**src/rtl/dac_spi_rx_if.sv**
```systemverilog
`default_nettype none
// ============================================================================
//  Module      : dac_spi_rx_if
//  Description : 3-wire DAC link (sclk, cs_n, sin) plus the receiver's
//                parallel frame reporting signals, bundled for dac_spi_rx.
//  Revision    : 1.0 - initial release
// ============================================================================
interface dac_spi_rx_if #(
   parameter int FRAME_BITS = 16
);
   logic                  dac_sclk;
   logic                  dac_cs_n;
   logic                  dac_sin;
   logic [FRAME_BITS-1:0] rx_val;
   logic                  rx_valid;
   logic                  rx_err;
   logic                  rx_busy;

   // Link driver / frame consumer side
   modport master (
      output dac_sclk, dac_cs_n, dac_sin,
      input  rx_val, rx_valid, rx_err, rx_busy
   );

   // Receiver side
   modport slave (
      input  dac_sclk, dac_cs_n, dac_sin,
      output rx_val, rx_valid, rx_err, rx_busy
   );
endinterface
`default_nettype wire

```
**src/rtl/dac_spi_rx.sv**
```systemverilog
`default_nettype none
// ============================================================================
//  Module      : dac_spi_rx
//  Description : Oversampling receiver for the DAC driver's 3-wire link.
//                Rebuilds each cs_n-delimited frame (MSB first) into a
//                parallel word and flags it as good (rx_valid) or bad (rx_err).
//  Options     : define DAC_SPI_RX_STATS_EN to add the frame_cnt / err_cnt
//                saturating statistics outputs.
//  Revision    : 1.0 - initial release
// ============================================================================
module dac_spi_rx #(
   parameter int FRAME_BITS  = 16,
   parameter int SYNC_STAGES = 2,
   parameter int TIMEOUT     = 4096
) (
   input  wire         clk,
   input  wire         rst,
   dac_spi_rx_if.slave bus
`ifdef DAC_SPI_RX_STATS_EN
   ,
   output logic [15:0] frame_cnt,
   output logic [15:0] err_cnt
`endif
);

   localparam int CNT_W = $clog2(FRAME_BITS + 2);
   localparam int TO_W  = $clog2(TIMEOUT + 1);

   localparam logic [CNT_W-1:0] C_CNT_FULL = CNT_W'(FRAME_BITS);
   localparam logic [CNT_W-1:0] C_CNT_MAX  = CNT_W'(FRAME_BITS + 1);
   localparam logic [TO_W-1:0]  C_TO_LAST  = TO_W'(TIMEOUT - 1);

   typedef enum logic [1:0] {
      ST_IDLE    = 2'd0,
      ST_SHIFT   = 2'd1,
      ST_WAIT_HI = 2'd2
   } state_t;

   // Synchronizers, edge-detect delay flops and registered edge strobes
   logic [SYNC_STAGES-1:0] r_sclk_sync, r_cs_sync, r_sin_sync;
   logic                   r_sclk_dly, r_cs_dly;
   logic                   r_sclk_rise, r_cs_rise, r_cs_fall, r_sin_smp;

   // Frame state
   state_t                 r_state, w_state;
   logic [CNT_W-1:0]       r_bit_cnt, w_bit_cnt;
   logic [TO_W-1:0]        r_to_cnt, w_to_cnt;
   logic [FRAME_BITS-1:0]  r_shift, w_shift;
   logic [FRAME_BITS-1:0]  r_val, w_val;
   logic                   r_valid, w_valid;
   logic                   r_err, w_err;

   // Synchronize the link and register the edge strobes; the strobe register
   // puts the frame-end pulse SYNC_STAGES+2 edges after cs_n is first seen high.
   // sin is registered alongside so it stays aligned with its sclk strobe.
   always_ff @(posedge clk or posedge rst) begin
      if (rst) begin
         r_sclk_sync <= '0;
         r_cs_sync   <= '1;
         r_sin_sync  <= '0;
         r_sclk_dly  <= 1'b0;
         r_cs_dly    <= 1'b1;
         r_sclk_rise <= 1'b0;
         r_cs_rise   <= 1'b0;
         r_cs_fall   <= 1'b0;
         r_sin_smp   <= 1'b0;
      end else begin
         r_sclk_sync <= {r_sclk_sync[SYNC_STAGES-2:0], bus.dac_sclk};
         r_cs_sync   <= {r_cs_sync[SYNC_STAGES-2:0],   bus.dac_cs_n};
         r_sin_sync  <= {r_sin_sync[SYNC_STAGES-2:0],  bus.dac_sin};
         r_sclk_dly  <= r_sclk_sync[SYNC_STAGES-1];
         r_cs_dly    <= r_cs_sync[SYNC_STAGES-1];
         r_sclk_rise <= r_sclk_sync[SYNC_STAGES-1] & ~r_sclk_dly;
         r_cs_rise   <= r_cs_sync[SYNC_STAGES-1]   & ~r_cs_dly;
         r_cs_fall   <= ~r_cs_sync[SYNC_STAGES-1]  &  r_cs_dly;
         r_sin_smp   <= r_sin_sync[SYNC_STAGES-1];
      end
   end

   // Frame state register and output pulses
   always_ff @(posedge clk or posedge rst) begin
      if (rst) begin
         r_state   <= ST_IDLE;
         r_bit_cnt <= '0;
         r_to_cnt  <= '0;
         r_shift   <= '0;
         r_val     <= '0;
         r_valid   <= 1'b0;
         r_err     <= 1'b0;
      end else begin
         r_state   <= w_state;
         r_bit_cnt <= w_bit_cnt;
         r_to_cnt  <= w_to_cnt;
         r_shift   <= w_shift;
         r_val     <= w_val;
         r_valid   <= w_valid;
         r_err     <= w_err;
      end
   end

   // Next-state logic; a cs_n rise takes priority over both a coincident
   // sclk rise (that bit is dropped) and the timeout.
   always_comb begin
      w_state   = r_state;
      w_bit_cnt = r_bit_cnt;
      w_to_cnt  = r_to_cnt;
      w_shift   = r_shift;
      w_val     = r_val;
      w_valid   = 1'b0;
      w_err     = 1'b0;
      case (r_state)
         ST_IDLE: begin
            if (r_cs_fall) begin
               w_state   = ST_SHIFT;
               w_bit_cnt = '0;
               w_to_cnt  = '0;
            end
         end
         ST_SHIFT: begin
            if (r_cs_rise) begin
               if (r_bit_cnt == C_CNT_FULL) begin
                  w_val   = r_shift;
                  w_valid = 1'b1;
               end else begin
                  w_err   = 1'b1;
               end
               w_state = ST_IDLE;
            end else if (r_to_cnt == C_TO_LAST) begin
               w_err   = 1'b1;
               w_state = ST_WAIT_HI;
            end else begin
               w_to_cnt = r_to_cnt + TO_W'(1);
               if (r_sclk_rise) begin
                  w_shift = {r_shift[FRAME_BITS-2:0], r_sin_smp};
                  if (r_bit_cnt != C_CNT_MAX) begin
                     w_bit_cnt = r_bit_cnt + CNT_W'(1);
                  end
               end
            end
         end
         ST_WAIT_HI: begin
            if (r_cs_rise) begin
               w_state = ST_IDLE;
            end
         end
         default: begin
            w_state = ST_IDLE;
         end
      endcase
   end

   assign bus.rx_val   = r_val;
   assign bus.rx_valid = r_valid;
   assign bus.rx_err   = r_err;
   assign bus.rx_busy  = (r_state != ST_IDLE);

`ifdef DAC_SPI_RX_STATS_EN
   logic [15:0] r_frame_cnt, r_err_cnt;

   // Saturating good-frame / error counters, stepped with their pulses
   always_ff @(posedge clk or posedge rst) begin
      if (rst) begin
         r_frame_cnt <= '0;
         r_err_cnt   <= '0;
      end else begin
         if (w_valid && (r_frame_cnt != 16'hFFFF)) begin
            r_frame_cnt <= r_frame_cnt + 16'd1;
         end
         if (w_err && (r_err_cnt != 16'hFFFF)) begin
            r_err_cnt <= r_err_cnt + 16'd1;
         end
      end
   end

   assign frame_cnt = r_frame_cnt;
   assign err_cnt   = r_err_cnt;
`else
   // Statistics counters are not built in this configuration.
`endif

endmodule
`default_nettype wire

```
**src/flat_wrapper.sv**
```systemverilog
// flat-port wrapper written by rule: the top's interface ports become plain ports
module dac_spi_rx_flat 
#(
   parameter int FRAME_BITS  = 16,
   parameter int SYNC_STAGES = 2,
   parameter int TIMEOUT     = 4096
)
  (clk, rst, bus_dac_sclk, bus_dac_cs_n, bus_dac_sin, bus_rx_val, bus_rx_valid, bus_rx_err, bus_rx_busy);
  dac_spi_rx_if #(.FRAME_BITS(FRAME_BITS)) bus_i ();
  input  wire clk;
  input  wire rst;
  input wire logic [$bits(bus_i.dac_sclk)-1:0] bus_dac_sclk;
  input wire logic [$bits(bus_i.dac_cs_n)-1:0] bus_dac_cs_n;
  input wire logic [$bits(bus_i.dac_sin)-1:0] bus_dac_sin;
  output wire logic [$bits(bus_i.rx_val)-1:0] bus_rx_val;
  output wire logic [$bits(bus_i.rx_valid)-1:0] bus_rx_valid;
  output wire logic [$bits(bus_i.rx_err)-1:0] bus_rx_err;
  output wire logic [$bits(bus_i.rx_busy)-1:0] bus_rx_busy;
  assign bus_i.dac_sclk = bus_dac_sclk;
  assign bus_i.dac_cs_n = bus_dac_cs_n;
  assign bus_i.dac_sin = bus_dac_sin;
  assign bus_rx_val = bus_i.rx_val;
  assign bus_rx_valid = bus_i.rx_valid;
  assign bus_rx_err = bus_i.rx_err;
  assign bus_rx_busy = bus_i.rx_busy;
  dac_spi_rx #(.FRAME_BITS(FRAME_BITS), .SYNC_STAGES(SYNC_STAGES), .TIMEOUT(TIMEOUT)) u_core (.clk(clk), .rst(rst), .bus(bus_i));
endmodule
```
**config.mk**
```make
export PLATFORM = ihp-sg13g2
export DESIGN_NAME = dac_spi_rx_flat
export DESIGN_NICKNAME = d
export VERILOG_FILES = /design/src/rtl/dac_spi_rx_if.sv /design/src/rtl/dac_spi_rx.sv /design/src/flat_wrapper.sv
export SDC_FILE = /design/constraint.sdc
export NUM_CORES = 1
export LEC_CHECK = 0
export ABC_AREA = 1
export BUFFER_PORTS_ARGS = -buffer_cell sg13g2_buf_4
export CAP_MARGIN = 20
export CORE_UTILIZATION = 35
export DETAILED_ROUTE_END_ITERATION = 12
export GPL_ROUTABILITY_DRIVEN = 1
export HOLD_SLACK_MARGIN = 0.15
export PLACE_DENSITY_LB_ADDON = 0.2
export SYNTH_ARGS = -nofsm -noshare
export SYNTH_HDL_FRONTEND = slang
export SYNTH_SLANG_ARGS = --single-unit
export TNS_END_PERCENT = 1
```
**constraint.sdc**
```tcl
create_clock -name clk -period 3 [get_ports clk]
set_input_delay 0.6 -clock clk [delete_from_list [all_inputs] [get_ports clk]]
set_output_delay 0.6 -clock clk [all_outputs]
set_load 0.01 [all_outputs]
```
**ihp-sg13g2_excerpts/config.mk**
```make
# From ihp-sg13g2/config.mk (excerpt)
# The design's config.mk overrides what is set with ?=.
export DONT_USE_CELLS += \
sg13g2_lgcp_1 \
sg13g2_sighold \
sg13g2_slgcp_1 \
sg13g2_dfrbp_2
export CORE_MARGIN ?= 17.5
export PLACE_DENSITY ?= 0.65
export MIN_ROUTING_LAYER    ?= Metal2
export MAX_ROUTING_LAYER    ?= Metal5
```
**ihp-sg13g2_excerpts/tech.lef**
```lef
# From ihp-sg13g2/lef/sg13g2_tech.lef (excerpt)
LAYER Metal1
  TYPE ROUTING ;
  DIRECTION HORIZONTAL ;
  PITCH 0.42 ;
  WIDTH 0.16 ;
END Metal1
LAYER Metal2
  TYPE ROUTING ;
  DIRECTION VERTICAL ;
  PITCH 0.48 ;
  WIDTH 0.20 ;
END Metal2
LAYER Metal3
  TYPE ROUTING ;
  DIRECTION HORIZONTAL ;
  PITCH 0.42 ;
  WIDTH 0.20 ;
END Metal3
LAYER Metal4
  TYPE ROUTING ;
  DIRECTION VERTICAL ;
  PITCH 0.48 ;
  WIDTH 0.20 ;
END Metal4
LAYER Metal5
  TYPE ROUTING ;
  DIRECTION HORIZONTAL ;
  PITCH 0.42 ;
  WIDTH 0.20 ;
END Metal5
# From ihp-sg13g2/lef/sg13g2_stdcell.lef (excerpt)
SITE CoreSite
  CLASS CORE ;
  SIZE 0.48 BY 3.78 ;
END CoreSite
```
**ihp-sg13g2_excerpts/setRC.tcl**
```tcl
# From ihp-sg13g2/setRC.tcl (excerpt)
# kohm/um and pF/um, for estimates until the routed wires are extracted.
set_layer_rc -layer Metal2 -resistance 2.53519E-03 -capacitance 1.69121E-04
set_layer_rc -layer Metal3 -resistance 1.54329E-03 -capacitance 1.82832E-04
set_layer_rc -layer Metal4 -resistance 6.31424E-04 -capacitance 1.66454E-04
set_layer_rc -layer Metal5 -resistance 6.84051E-04 -capacitance 8.57431E-05
set_wire_rc -signal -resistance 2.07259E-03 -capacitance 1.73072E-04
set_wire_rc -clock -resistance 2.48603E-03 -capacitance 1.44812E-04
```
**ihp-sg13g2_excerpts/cells.lib**
```liberty
/* Parts of the Liberty data used for synthesis and timing (excerpt, values as in the source).
   Cells: for some kinds of gate, the type with the most total area after synthesis (run 1). Some
   cells of the worst setup path after layout (run 1) are included. Delay tables are given for some
   arcs of that path, cut to the rows and columns near its slews and loads. Where several tables fit
   an arc's edges, the slowest sets its delay; tables that set no delay on this path are left out.
   Other cells, attributes and tables are omitted. */
/* ihp-sg13g2/lib/sg13g2_stdcell_typ_1p20V_25C.lib */
library (sg13g2_stdcell_typ_1p20V_25C) {
  delay_model : table_lookup;
  capacitive_load_unit (1,pf);
  leakage_power_unit : "1pW";
  time_unit : "1ns";
  voltage_unit : "1V";
  nom_temperature : 25;
  nom_voltage : 1.2;
  operating_conditions (sg13g2_stdcell_typ_1p20V_25C) {
    process : 1;
    temperature : 25;
    voltage : 1.2;
  }
  lu_table_template (TIMING_DELAY_7x7ds1) {
    variable_1 : input_net_transition;
    variable_2 : total_output_net_capacitance;
  }
  cell (sg13g2_buf_1) {
    area : 7.2576;
    pin (X) {
      direction : "output";
      function : "A";
      max_capacitance : 0.3;
      timing () {
        related_pin : "A";
        timing_sense : positive_unate;
        timing_type : combinational;
        cell_rise (TIMING_DELAY_7x7ds1) {
          index_1 ("0.0186, 0.0966");
          index_2 ("0.001, 0.0234, 0.039");
          values ( \
            "0.0497009, 0.115315, 0.158891", \
            "0.0829743, 0.149228, 0.192875" \
          );
        }
      }
    }
    pin (A) {
      direction : "input";
      capacitance : 0.00226339;
      rise_capacitance : 0.00229273;
      fall_capacitance : 0.00223405;
    }
  }
  cell (sg13g2_dfrbpq_1) {
    area : 48.9888;
    cell_leakage_power : 510.516;
    pin (Q) {
      direction : "output";
      function : "IQ";
      max_capacitance : 0.3;
      timing () {
        related_pin : "CLK";
        timing_sense : non_unate;
        timing_type : rising_edge;
        cell_rise (TIMING_DELAY_7x7ds1) {
          index_1 ("0.0186, 0.0966, 0.174");
          index_2 ("0.001, 0.0234");
          values ( \
            "0.156312, 0.221556", \
            "0.193883, 0.259702", \
            "0.219552, 0.28525" \
          );
        }
      }
    }
    pin (CLK) {
      direction : "input";
      capacitance : 0.00276968;
      rise_capacitance : 0.00296935;
      fall_capacitance : 0.00253673;
    }
    pin (D) {
      direction : "input";
      capacitance : 0.00141962;
      rise_capacitance : 0.00140953;
      fall_capacitance : 0.00142972;
    }
    pin (RESET_B) {
      direction : "input";
      capacitance : 0.00508666;
      rise_capacitance : 0.00509659;
      fall_capacitance : 0.00507838;
    }
    ff (IQ,IQN) {
      clear : "RESET_B'";
      clocked_on : "CLK";
      next_state : "D";
    }
  }
  cell (sg13g2_nand2_1) {
    area : 7.2576;
    cell_leakage_power : 81.2456;
    pin (Y) {
      direction : "output";
      function : "!(A*B)";
      max_capacitance : 0.3;
      timing () {
        related_pin : "A";
        timing_sense : negative_unate;
        timing_type : combinational;
        cell_fall (TIMING_DELAY_7x7ds1) {
          index_1 ("0.0966, 0.174");
          index_2 ("0.001, 0.0234");
          values ( \
            "0.0529312, 0.165599", \
            "0.0657727, 0.201198" \
          );
        }
      }
    }
    pin (A) {
      direction : "input";
      capacitance : 0.00288593;
      rise_capacitance : 0.00292764;
      fall_capacitance : 0.00284422;
    }
    pin (B) {
      direction : "input";
      capacitance : 0.00297812;
      rise_capacitance : 0.00309603;
      fall_capacitance : 0.0028602;
    }
  }
  cell (sg13g2_nand2_2) {
    area : 10.8864;
    pin (Y) {
      direction : "output";
      function : "!(A*B)";
      max_capacitance : 0.6;
      timing () {
        related_pin : "A";
        timing_sense : negative_unate;
        timing_type : combinational;
        cell_rise (TIMING_DELAY_7x7ds1) {
          index_1 ("0.0966, 0.174, 0.3294, 0.6408");
          index_2 ("0.001, 0.0468");
          values ( \
            "0.0389719, 0.129352", \
            "0.0479238, 0.162963", \
            "0.0586559, 0.215349", \
            "0.0700427, 0.290943" \
          );
        }
      }
      timing () {
        related_pin : "B";
        timing_sense : negative_unate;
        timing_type : combinational;
        cell_fall (TIMING_DELAY_7x7ds1) {
          index_1 ("0.0186, 0.0966");
          index_2 ("0.001, 0.0468");
          values ( \
            "0.0335398, 0.133185", \
            "0.0573555, 0.170153" \
          );
        }
      }
    }
    pin (A) {
      direction : "input";
      capacitance : 0.00559162;
      rise_capacitance : 0.00568422;
      fall_capacitance : 0.00549903;
    }
    pin (B) {
      direction : "input";
      capacitance : 0.00571313;
      rise_capacitance : 0.00595231;
      fall_capacitance : 0.00547395;
    }
  }
  cell (sg13g2_nor3_2) {
    area : 16.3296;
    pin (Y) {
      direction : "output";
      function : "!(A+B+C)";
      max_capacitance : 0.6;
      timing () {
        related_pin : "C";
        timing_sense : negative_unate;
        timing_type : combinational;
        cell_rise (TIMING_DELAY_7x7ds1) {
          index_1 ("0.0186, 0.0966, 0.174, 0.3294, 0.6408");
          index_2 ("0.001, 0.0468");
          values ( \
            "0.0462979, 0.253526", \
            "0.0695274, 0.282839", \
            "0.0837911, 0.313448", \
            "0.103388, 0.372808", \
            "0.131708, 0.469908" \
          );
        }
      }
    }
    pin (A) {
      direction : "input";
      capacitance : 0.00575969;
      rise_capacitance : 0.00569391;
      fall_capacitance : 0.00582547;
    }
    pin (B) {
      direction : "input";
      capacitance : 0.0057518;
      rise_capacitance : 0.00575015;
      fall_capacitance : 0.00575344;
    }
    pin (C) {
      direction : "input";
      capacitance : 0.00557185;
      rise_capacitance : 0.00574315;
      fall_capacitance : 0.00540054;
    }
  }
  cell (sg13g2_o21ai_1) {
    area : 9.072;
    cell_leakage_power : 126.64;
    pin (Y) {
      direction : "output";
      function : "!((A1+A2)*B1)";
      max_capacitance : 0.3;
      timing () {
        related_pin : "B1";
        timing_sense : negative_unate;
        timing_type : combinational;
        when : "(!A1 * A2)";
        cell_rise (TIMING_DELAY_7x7ds1) {
          index_1 ("0.0186, 0.0966, 0.174");
          index_2 ("0.001, 0.0234");
          values ( \
            "0.0262113, 0.103863", \
            "0.049992, 0.147256", \
            "0.0625123, 0.18345" \
          );
        }
      }
    }
    pin (A1) {
      direction : "input";
      capacitance : 0.00337155;
      rise_capacitance : 0.00346418;
      fall_capacitance : 0.00327892;
    }
    pin (A2) {
      direction : "input";
      capacitance : 0.0033406;
      rise_capacitance : 0.00352754;
      fall_capacitance : 0.00315366;
    }
    pin (B1) {
      direction : "input";
      capacitance : 0.00320963;
      rise_capacitance : 0.00329962;
      fall_capacitance : 0.00311964;
    }
  }
}
```
# The excerpt's cells in the synthesized netlist (run 1)
# synth_cells_by_type
lib_cell	n	area_um2
dfrbpq_1	66	3233.3
nand2_1	66	479.0
o21ai_1	46	417.3
nor3_2	3	49.0
buf_1	5	36.3
nand2_2	2	21.8
other types (14)	101	807.4
total	289	5044.0

# Worst setup path after layout (run 1), arc by arc
# With extracted wires. A load is pins plus wire; the timer also models wire resistance, so a delay can differ from the table's value at that load.
# layout_launch
path_type	register -> register
launch_clk_at_ns	0.3302
# layout_path_arcs
lib_cell	arc	edge_in_out	input_wire_delay_ns	in_slew_ns	load_pF	arc_delay_ns	out_arrival_ns
dfrbpq_1	CLK to Q	rise to rise	0.0000	0.0325	0.0145	0.2024	0.5326
nand2_2	B to Y	rise to fall	0.0001	0.0673	0.0169	0.0857	0.6183
nor3_2	C to Y	fall to rise	0.0002	0.0672	0.0109	0.1063	0.7248
nand3_1	A to Y	rise to fall	0.0001	0.1062	0.0173	0.1807	0.9056
nor3_2	C to Y	fall to rise	0.0002	0.1689	0.0104	0.1296	1.0354
nand3_1	A to Y	rise to fall	0.0000	0.1174	0.0181	0.1900	1.2254
nor3_2	C to Y	fall to rise	0.0002	0.1767	0.0146	0.1523	1.3780
nand3_1	A to Y	rise to fall	0.0002	0.1406	0.0285	0.2678	1.6459
nand2_2	A to Y	fall to rise	0.0002	0.2654	0.0214	0.1164	1.7624
buf_1	A to X	rise to rise	0.0002	0.0956	0.0216	0.1434	1.9060
buf_1	A to X	rise to rise	0.0002	0.0957	0.0387	0.1915	2.0976
nand2_1	A to Y	rise to fall	0.0004	0.1631	0.0052	0.0887	2.1867
o21ai_1	B1 to Y	fall to rise	0.0000	0.0644	0.0042	0.0528	2.2396
# layout_capture
arrival_time_ns	2.2396
t_required_ns	3.1972
path_slack_ns	0.9576

==> run metrics, run 1 <==
Metal3 WL post-DR=3092 um; largest net degree at the start of global routing=17; Iter 0 DRT Violations=99; Non-Filler Instances=356; Hold-fix buffers, CTS=0; Pins Over Slew Limit=0; TritonCTS clock tree=built; port bufs=23; worst path cell trace=nand2_2 -> nor3_2 -> nand3_1 -> nor3_2 -> nand3_1 -> nor3_2 -> nand3_1 -> nand2_2 -> buf_1 -> buf_1 -> nand2_1 -> o21ai_1; CP Data Arrival Time=between 2 and 2.5 ns; failing checks=fanout limit; Routability Congestion=0.4533; Seq/Total Area, Yosys=64.10%; Area Growth Syn to Fin=16.98%; FMAX=489.6 MHz; Residual DRC=0; YS warnings=1; Netlist cell types=20; Peak supply drop=roughly 2200 uV; Worst Hold Class=reg2reg; Metal4 wire len=5 um; Synthesized Nets=294; filler instances=872; via count=1982; status=finished with violations; clock transition at the registers of the reported paths=0.03 ns; Max-slew headroom=85.54%; DRT Pass-1 Iters=4; Synth Instances=289; # resized after CTS=0; startpoint types=flip-flop; DIE HEIGHT=155.0 um; Placed Cells incl. Taps=325; number of global-route vias before repair=2068; antenna viol nets, final=0; CTS buffer count=17; top routing layer used=Metal4; WP data required=between 3 and 4 ns; layout cell share with drive strength beyond 1=12.64%; DRT Metal2 WL=3853 um; CP Max Fanout=8; Final Net Count=around 350; critical path class=reg2reg; Synth area leaders=dfrbpq_1 (64%), nand2_1 (9.5%), o21ai_1 (8.3%), inv_1 (4.3%), nand3_1 (2.5%); PwrDens=around 360 nW/um^2; htree depth=4; final WL=6951 um; register area=around 3200 um^2; crit path max-delay cell type=nand3_1; std cell rows=31; Slew @ Worst Pin=roughly 0.36 ns; minimum clock period=2.042 ns; part of the cycle the worst path needs=68.08%; full die area=24040 um^2; worst-skew pair later-pin latency=0.33 ns; Setup Skew=0.005863 ns; final setup violation count=0; Initial Utilization=36.02%; Max Cap Violations=0; clk root buf=buf_4; Tot GR Track Use=4.392%; hpwl dp=4933 um; synthesized cell area=5044 um^2; Final TNS setup=0 ns; Antenna Cells=0; register bit count reported by yosys=66; width of the die=155.0 um; IO Pins=24; area leader, netlist=dfrbpq_1; Pleak=534.4 nW; GR Overflow Total=0; Max clock buf depth=2; Worst setup EP type=flip-flop; crit-path max cell delay=0.27 ns; antenna violations before repair=0; Placeable Area=14010 um^2; post-CTS setup buffer count=0; RSZ-0062 raised after global routing=no; TAP cells=0; final count of hold timing violations=0; via/cell ratio=5.567; Multi-input gate area=1473 um^2; area share of the leading cell type in the synthesized netlist=between 60% and 70%; clock sink total=66; max-fanout violation count=1; Mean Syn Cell Area=~17 um^2; first-pass GRT wire length=~12000 um; drt wl/cell=19.53 um
==> per-stage QoR <==
stage	worst slack [ns]	utilization [%]	hold slack (ns)	cell area [um^2]	power, mW
final	0.9576	42.13	0.1930	5900	2.112
after global routing	0.6612	42.13	0.1975	5900	2.198
after CTS	0.9530	42.13	0.1932	5900	2.130
after detailed placement	1.005	38.79	0.1842	5432	1.456
after global placement	1.044	38.79	0.1848	5432	1.454
after floorplan	1.038	-	0.1836	5044	1.424
==> synth_stat cells (all sizes together) <==
library cell,count
a21o,1
a21oi,6
and2,1
buf,11
dfrbpq,66
inv,40
mux2,1
nand2,68
nand2b,9
nand3,14
nand3b,1
nand4,5
nor2,10
nor2b,3
nor3,7
o21ai,46
==> area by class of cell <==
| class | count | share of cell area (%) |
|---|---|---|
| multi-input cells | 172 | 24.97 |
| clock inverters | 14 | 1.292 |
| clock buffers | 17 | 6.642 |
| inverters | 40 | 3.690 |
| flip-flops and latches | 66 | 54.80 |
| repair buffers | 47 | 8.610 |
==> placed cells by master (no fill, tap or decap) <==
cell type / synthesis / routed
nand2_1: 66 / 66
dfrbpq_1: 66 / 66
inv_1: 40 / 54
o21ai_1: 46 / 46
buf_4: 0 / 24
buf_1: 5 / 24
buf_8: 2 / 16
nand3_1: 14 / 14
nor2_1: 10 / 10
nand2b_1: 9 / 9
a21oi_1: 6 / 6
nand4_1: 5 / 5
nor3_1: 4 / 4
nor3_2: 3 / 3
nor2b_1: 3 / 3
nand2_2: 2 / 2
nand3b_1: 1 / 1
a21o_1: 1 / 1
and2_1: 1 / 1
mux2_1: 1 / 1
==> cells by family (layout without fill, tap and decap cells) <==
kind of cell	count (synthesis)	count (layout)	share of synthesized area, %
simple gates	118	118	19.24
flops	66	66	64.10
compound gates	53	53	9.604
buf+inv	51	118	6.691
mux	1	1	0.3597
==> per-layer routing <==
| layer | vias up | global-route usage [%] |
|---|---|---|
| Metal4 | 0 | 0 |
| Metal3 | 2 | 6.829 |
| Metal2 | 875 | 11.24 |
| Metal5 | - | 0 |
| Metal1 | 1105 | - |
==> worst paths after layout <==
| path | from | slack, ns | cells past startpoint | endpoint |
|---|---|---|---|---|
| max in group asynchronous | rst | 1.70 | 5 | u_core.r_to_cnt[11]$_DFFE_PP0P_ |
| min in group asynchronous | rst | 0.59 | 2 | u_core.r_shift[3]$_DFFE_PP0P_ |
| min reg2reg | u_core.r_cs_sync[0]$_DFF_PP1_ | 0.19 | 0 | u_core.r_cs_sync[1]$_DFF_PP1_ |
| max | u_core.r_to_cnt[1]$_DFFE_PP0P_ | 0.96 | 12 | u_core.r_to_cnt[9]$_DFFE_PP0P_ |
| max reg2reg | u_core.r_to_cnt[1]$_DFFE_PP0P_ | 0.96 | 12 | u_core.r_to_cnt[9]$_DFFE_PP0P_ |
| min | u_core.r_cs_sync[0]$_DFF_PP1_ | 0.19 | 0 | u_core.r_cs_sync[1]$_DFF_PP1_ |
==> worst max-delay path: cells and delay by family, from the launching register on <==
family	cells	cell delay, ns
AOI/OAI and AO/OA	1	0.05
buffers and inverters	2	0.33
DFF	1	0.20
and+or+nand+nor	9	1.33
==> registers in the layout, summed over array words and instances, names as in the netlist, 2 cells and up <==
register,flops
u_core.r_state,2
u_core.r_sin_sync,2
u_core.r_to_cnt,13
u_core.r_cs_sync,2
u_core.r_sclk_sync,2
u_core.r_shift,16
u_core.r_bit_cnt,5
u_core.bus.rx_val,16
==> power breakdown <==
| part | switching [mW] | total (mW) | internal (mW) |
|---|---|---|---|
| Sequential | 0.0243 | 1.31 | 1.28 |
| Combinational | 0.0925 | 0.138 | 0.0455 |
| Clock | 0.253 | 0.668 | 0.415 |
| Total | 0.370 | 2.11 | 1.74 |
No activity file was read; power rests on OpenSTA's default activity.
==> run 2, diff against run 1 <==
Clock period 3 ns to 1.7 ns, I/O delays scaled along.
==> run metrics, run 2 (same netlist as run 1, synthesis figures left out) <==
largest net degree at the start of global routing=17; clock sink total=66; antenna violations before repair=0; Pins Over Slew Limit=0; critical path class=reg2reg; clk root buf=buf_4; Iter 0 DRT Violations=92; Max Cap Violations=0; Final TNS setup=0 ns; TAP cells=0; number of global-route vias before repair=2099; crit path max-delay cell type=dfrbpq_2; antenna viol nets, final=0; via count=2056; clock transition at the registers of the reported paths=0.03 ns; TritonCTS clock tree=built; Max-slew headroom=84.00%; layout cell share with drive strength beyond 1=15.65%; FMAX=638.6 MHz; via/cell ratio=5.454; Residual DRC=0; final setup violation count=0; minimum clock period=1.566 ns; crit-path max cell delay=about 0.19 ns; worst-skew pair later-pin latency=0.33 ns; std cell rows=31; commonest non-fill, non-tap cells in the layout=nand2_1 (66), dfrbpq_1 (64), inv_1 (52); PnR Total Power=3.753 mW; htree depth=4; WP data required=1.91 ns; Worst path most repeated cell=nand3_1; DIE HEIGHT=between 150 and 200 um; RSZ-0062 raised after global routing=yes; worst path cell trace=nand2_2 -> nor3_2 -> nand3_1 -> nor3_2 -> nand3_1 -> nor3_2 -> nand3_1 -> buf_2 -> nand3_1 -> nand2_1 -> nand2_1; DRT Pass-1 Iters=4; Setup Skew=between 0.002 and 0.003 ns; status=finished with violations; cell area after layout=6133 um^2; final WL=7475 um; Antenna Cells=0; Pleak=about 530 nW; Slew @ Worst Pin=between 0.4 and 0.5 ns; Worst setup EP type=flip-flop; Initial Utilization=36.02%; leading cell type in the layout, fill and taps excluded=nand2_1; CP Data Arrival Time=1.78 ns; Placeable Area=approximately 14000 um^2; register area=between 3000 and 4000 um^2; Multi-input gate area=1473 um^2; placed cell areas=approximately 5500 um^2; CTS buffer count=17; first-pass GRT wire length=12460 um; Peak supply drop=11670 uV; drt wl/cell=19.83 um; failing checks=fanout limit; reg2reg path depth=11; final count of hold timing violations=0; max-fanout violation count=1; Area Growth Syn to Fin=21.58%; Final Net Count=370; full die area=24040 um^2; Routability Congestion=about 0.45; width of the die=155.0 um; filler instances=846; PwrDens=612.0 nW/um^2; Worst Hold Class=reg2reg; startpoint types=flip-flop; hold depth=0; Tot GR Track Use=4.620%; Max clock buf depth=2; hpwl dp=around 5400 um; port bufs=23; CP Max Fanout=5; IO Pins=24; part of the cycle the worst path needs=92.12%; GR Overflow Total=0
-- run 2: worst max-delay path: cells and delay by family, from the launching register on --
| family | cells | cell delay (ns) |
|---|---|---|
| buffers and inverters | 1 | 0.13 |
| AND/OR/NAND/NOR | 10 | 1.13 |
| flip-flops | 1 | 0.19 |
-- run 2: metrics by stage --
stage / util [%] / worst slack, ns / hold slack (ns) / cells
after floorplan: - / 0.1563 / 0.1836 / 289
after global placement: 39.27 / 0.1785 / 0.1850 / 332
after detailed placement: 39.27 / 0.1084 / 0.1845 / 332
after CTS: 42.96 / 0.09337 / 0.1936 / 366
after global routing: 43.79 / -0.03187 / 0.1961 / 377
final: 43.79 / 0.1340 / 0.1929 / 377
-- run 2: metal layers --
metal / global-route usage, % / wire length, um / vias up
Metal3: 7.283 / 3278 / 17
Metal1: - / - / 1145
Metal4: 0 / 74 / 0
Metal2: 11.70 / 4121 / 894
Metal5: 0 / 0 / -
-- run 2: final timing paths --
path / from / to / slack (ns)
worst max-delay path: u_core.r_to_cnt[0]$_DFFE_PP0P_ / u_core.r_bit_cnt[3]$_DFFE_PP0P_ / 0.13
worst min-delay path: u_core.r_cs_sync[0]$_DFF_PP1_ / u_core.r_cs_sync[1]$_DFF_PP1_ / 0.19
worst max register to register: u_core.r_to_cnt[0]$_DFFE_PP0P_ / u_core.r_bit_cnt[3]$_DFFE_PP0P_ / 0.13
worst min register to register: u_core.r_cs_sync[0]$_DFF_PP1_ / u_core.r_cs_sync[1]$_DFF_PP1_ / 0.19
max in group asynchronous: rst / u_core.r_shift[6]$_DFFE_PP0P_ / 0.98
min in group asynchronous: rst / u_core.bus.rx_val[1]$_DFFE_PP0P_ / 0.26
-- run 2: where the power goes --
part	internal, mW	total, mW	switching [mW]
sequential	2.26	2.31	0.0449
clock	0.732	1.17	0.438
combinational	0.0997	0.274	0.174
total	3.10	3.75	0.657
-- run 2: layout make-up --
cell class	count	area share (%)
timing repair buffer	68	11.95
clock inverter	14	1.243
sequential	66	52.78
clock buffer	17	6.391
inverter	40	3.609
multi-input combinational	172	24.02
-- run 2: what timing repair did --
item,CTS,global route
hold buffers,3,0
endpoints found under the hold margin,3,0
setup endpoints to repair,0,27
gates resized for setup,0,12
setup buffers,0,11
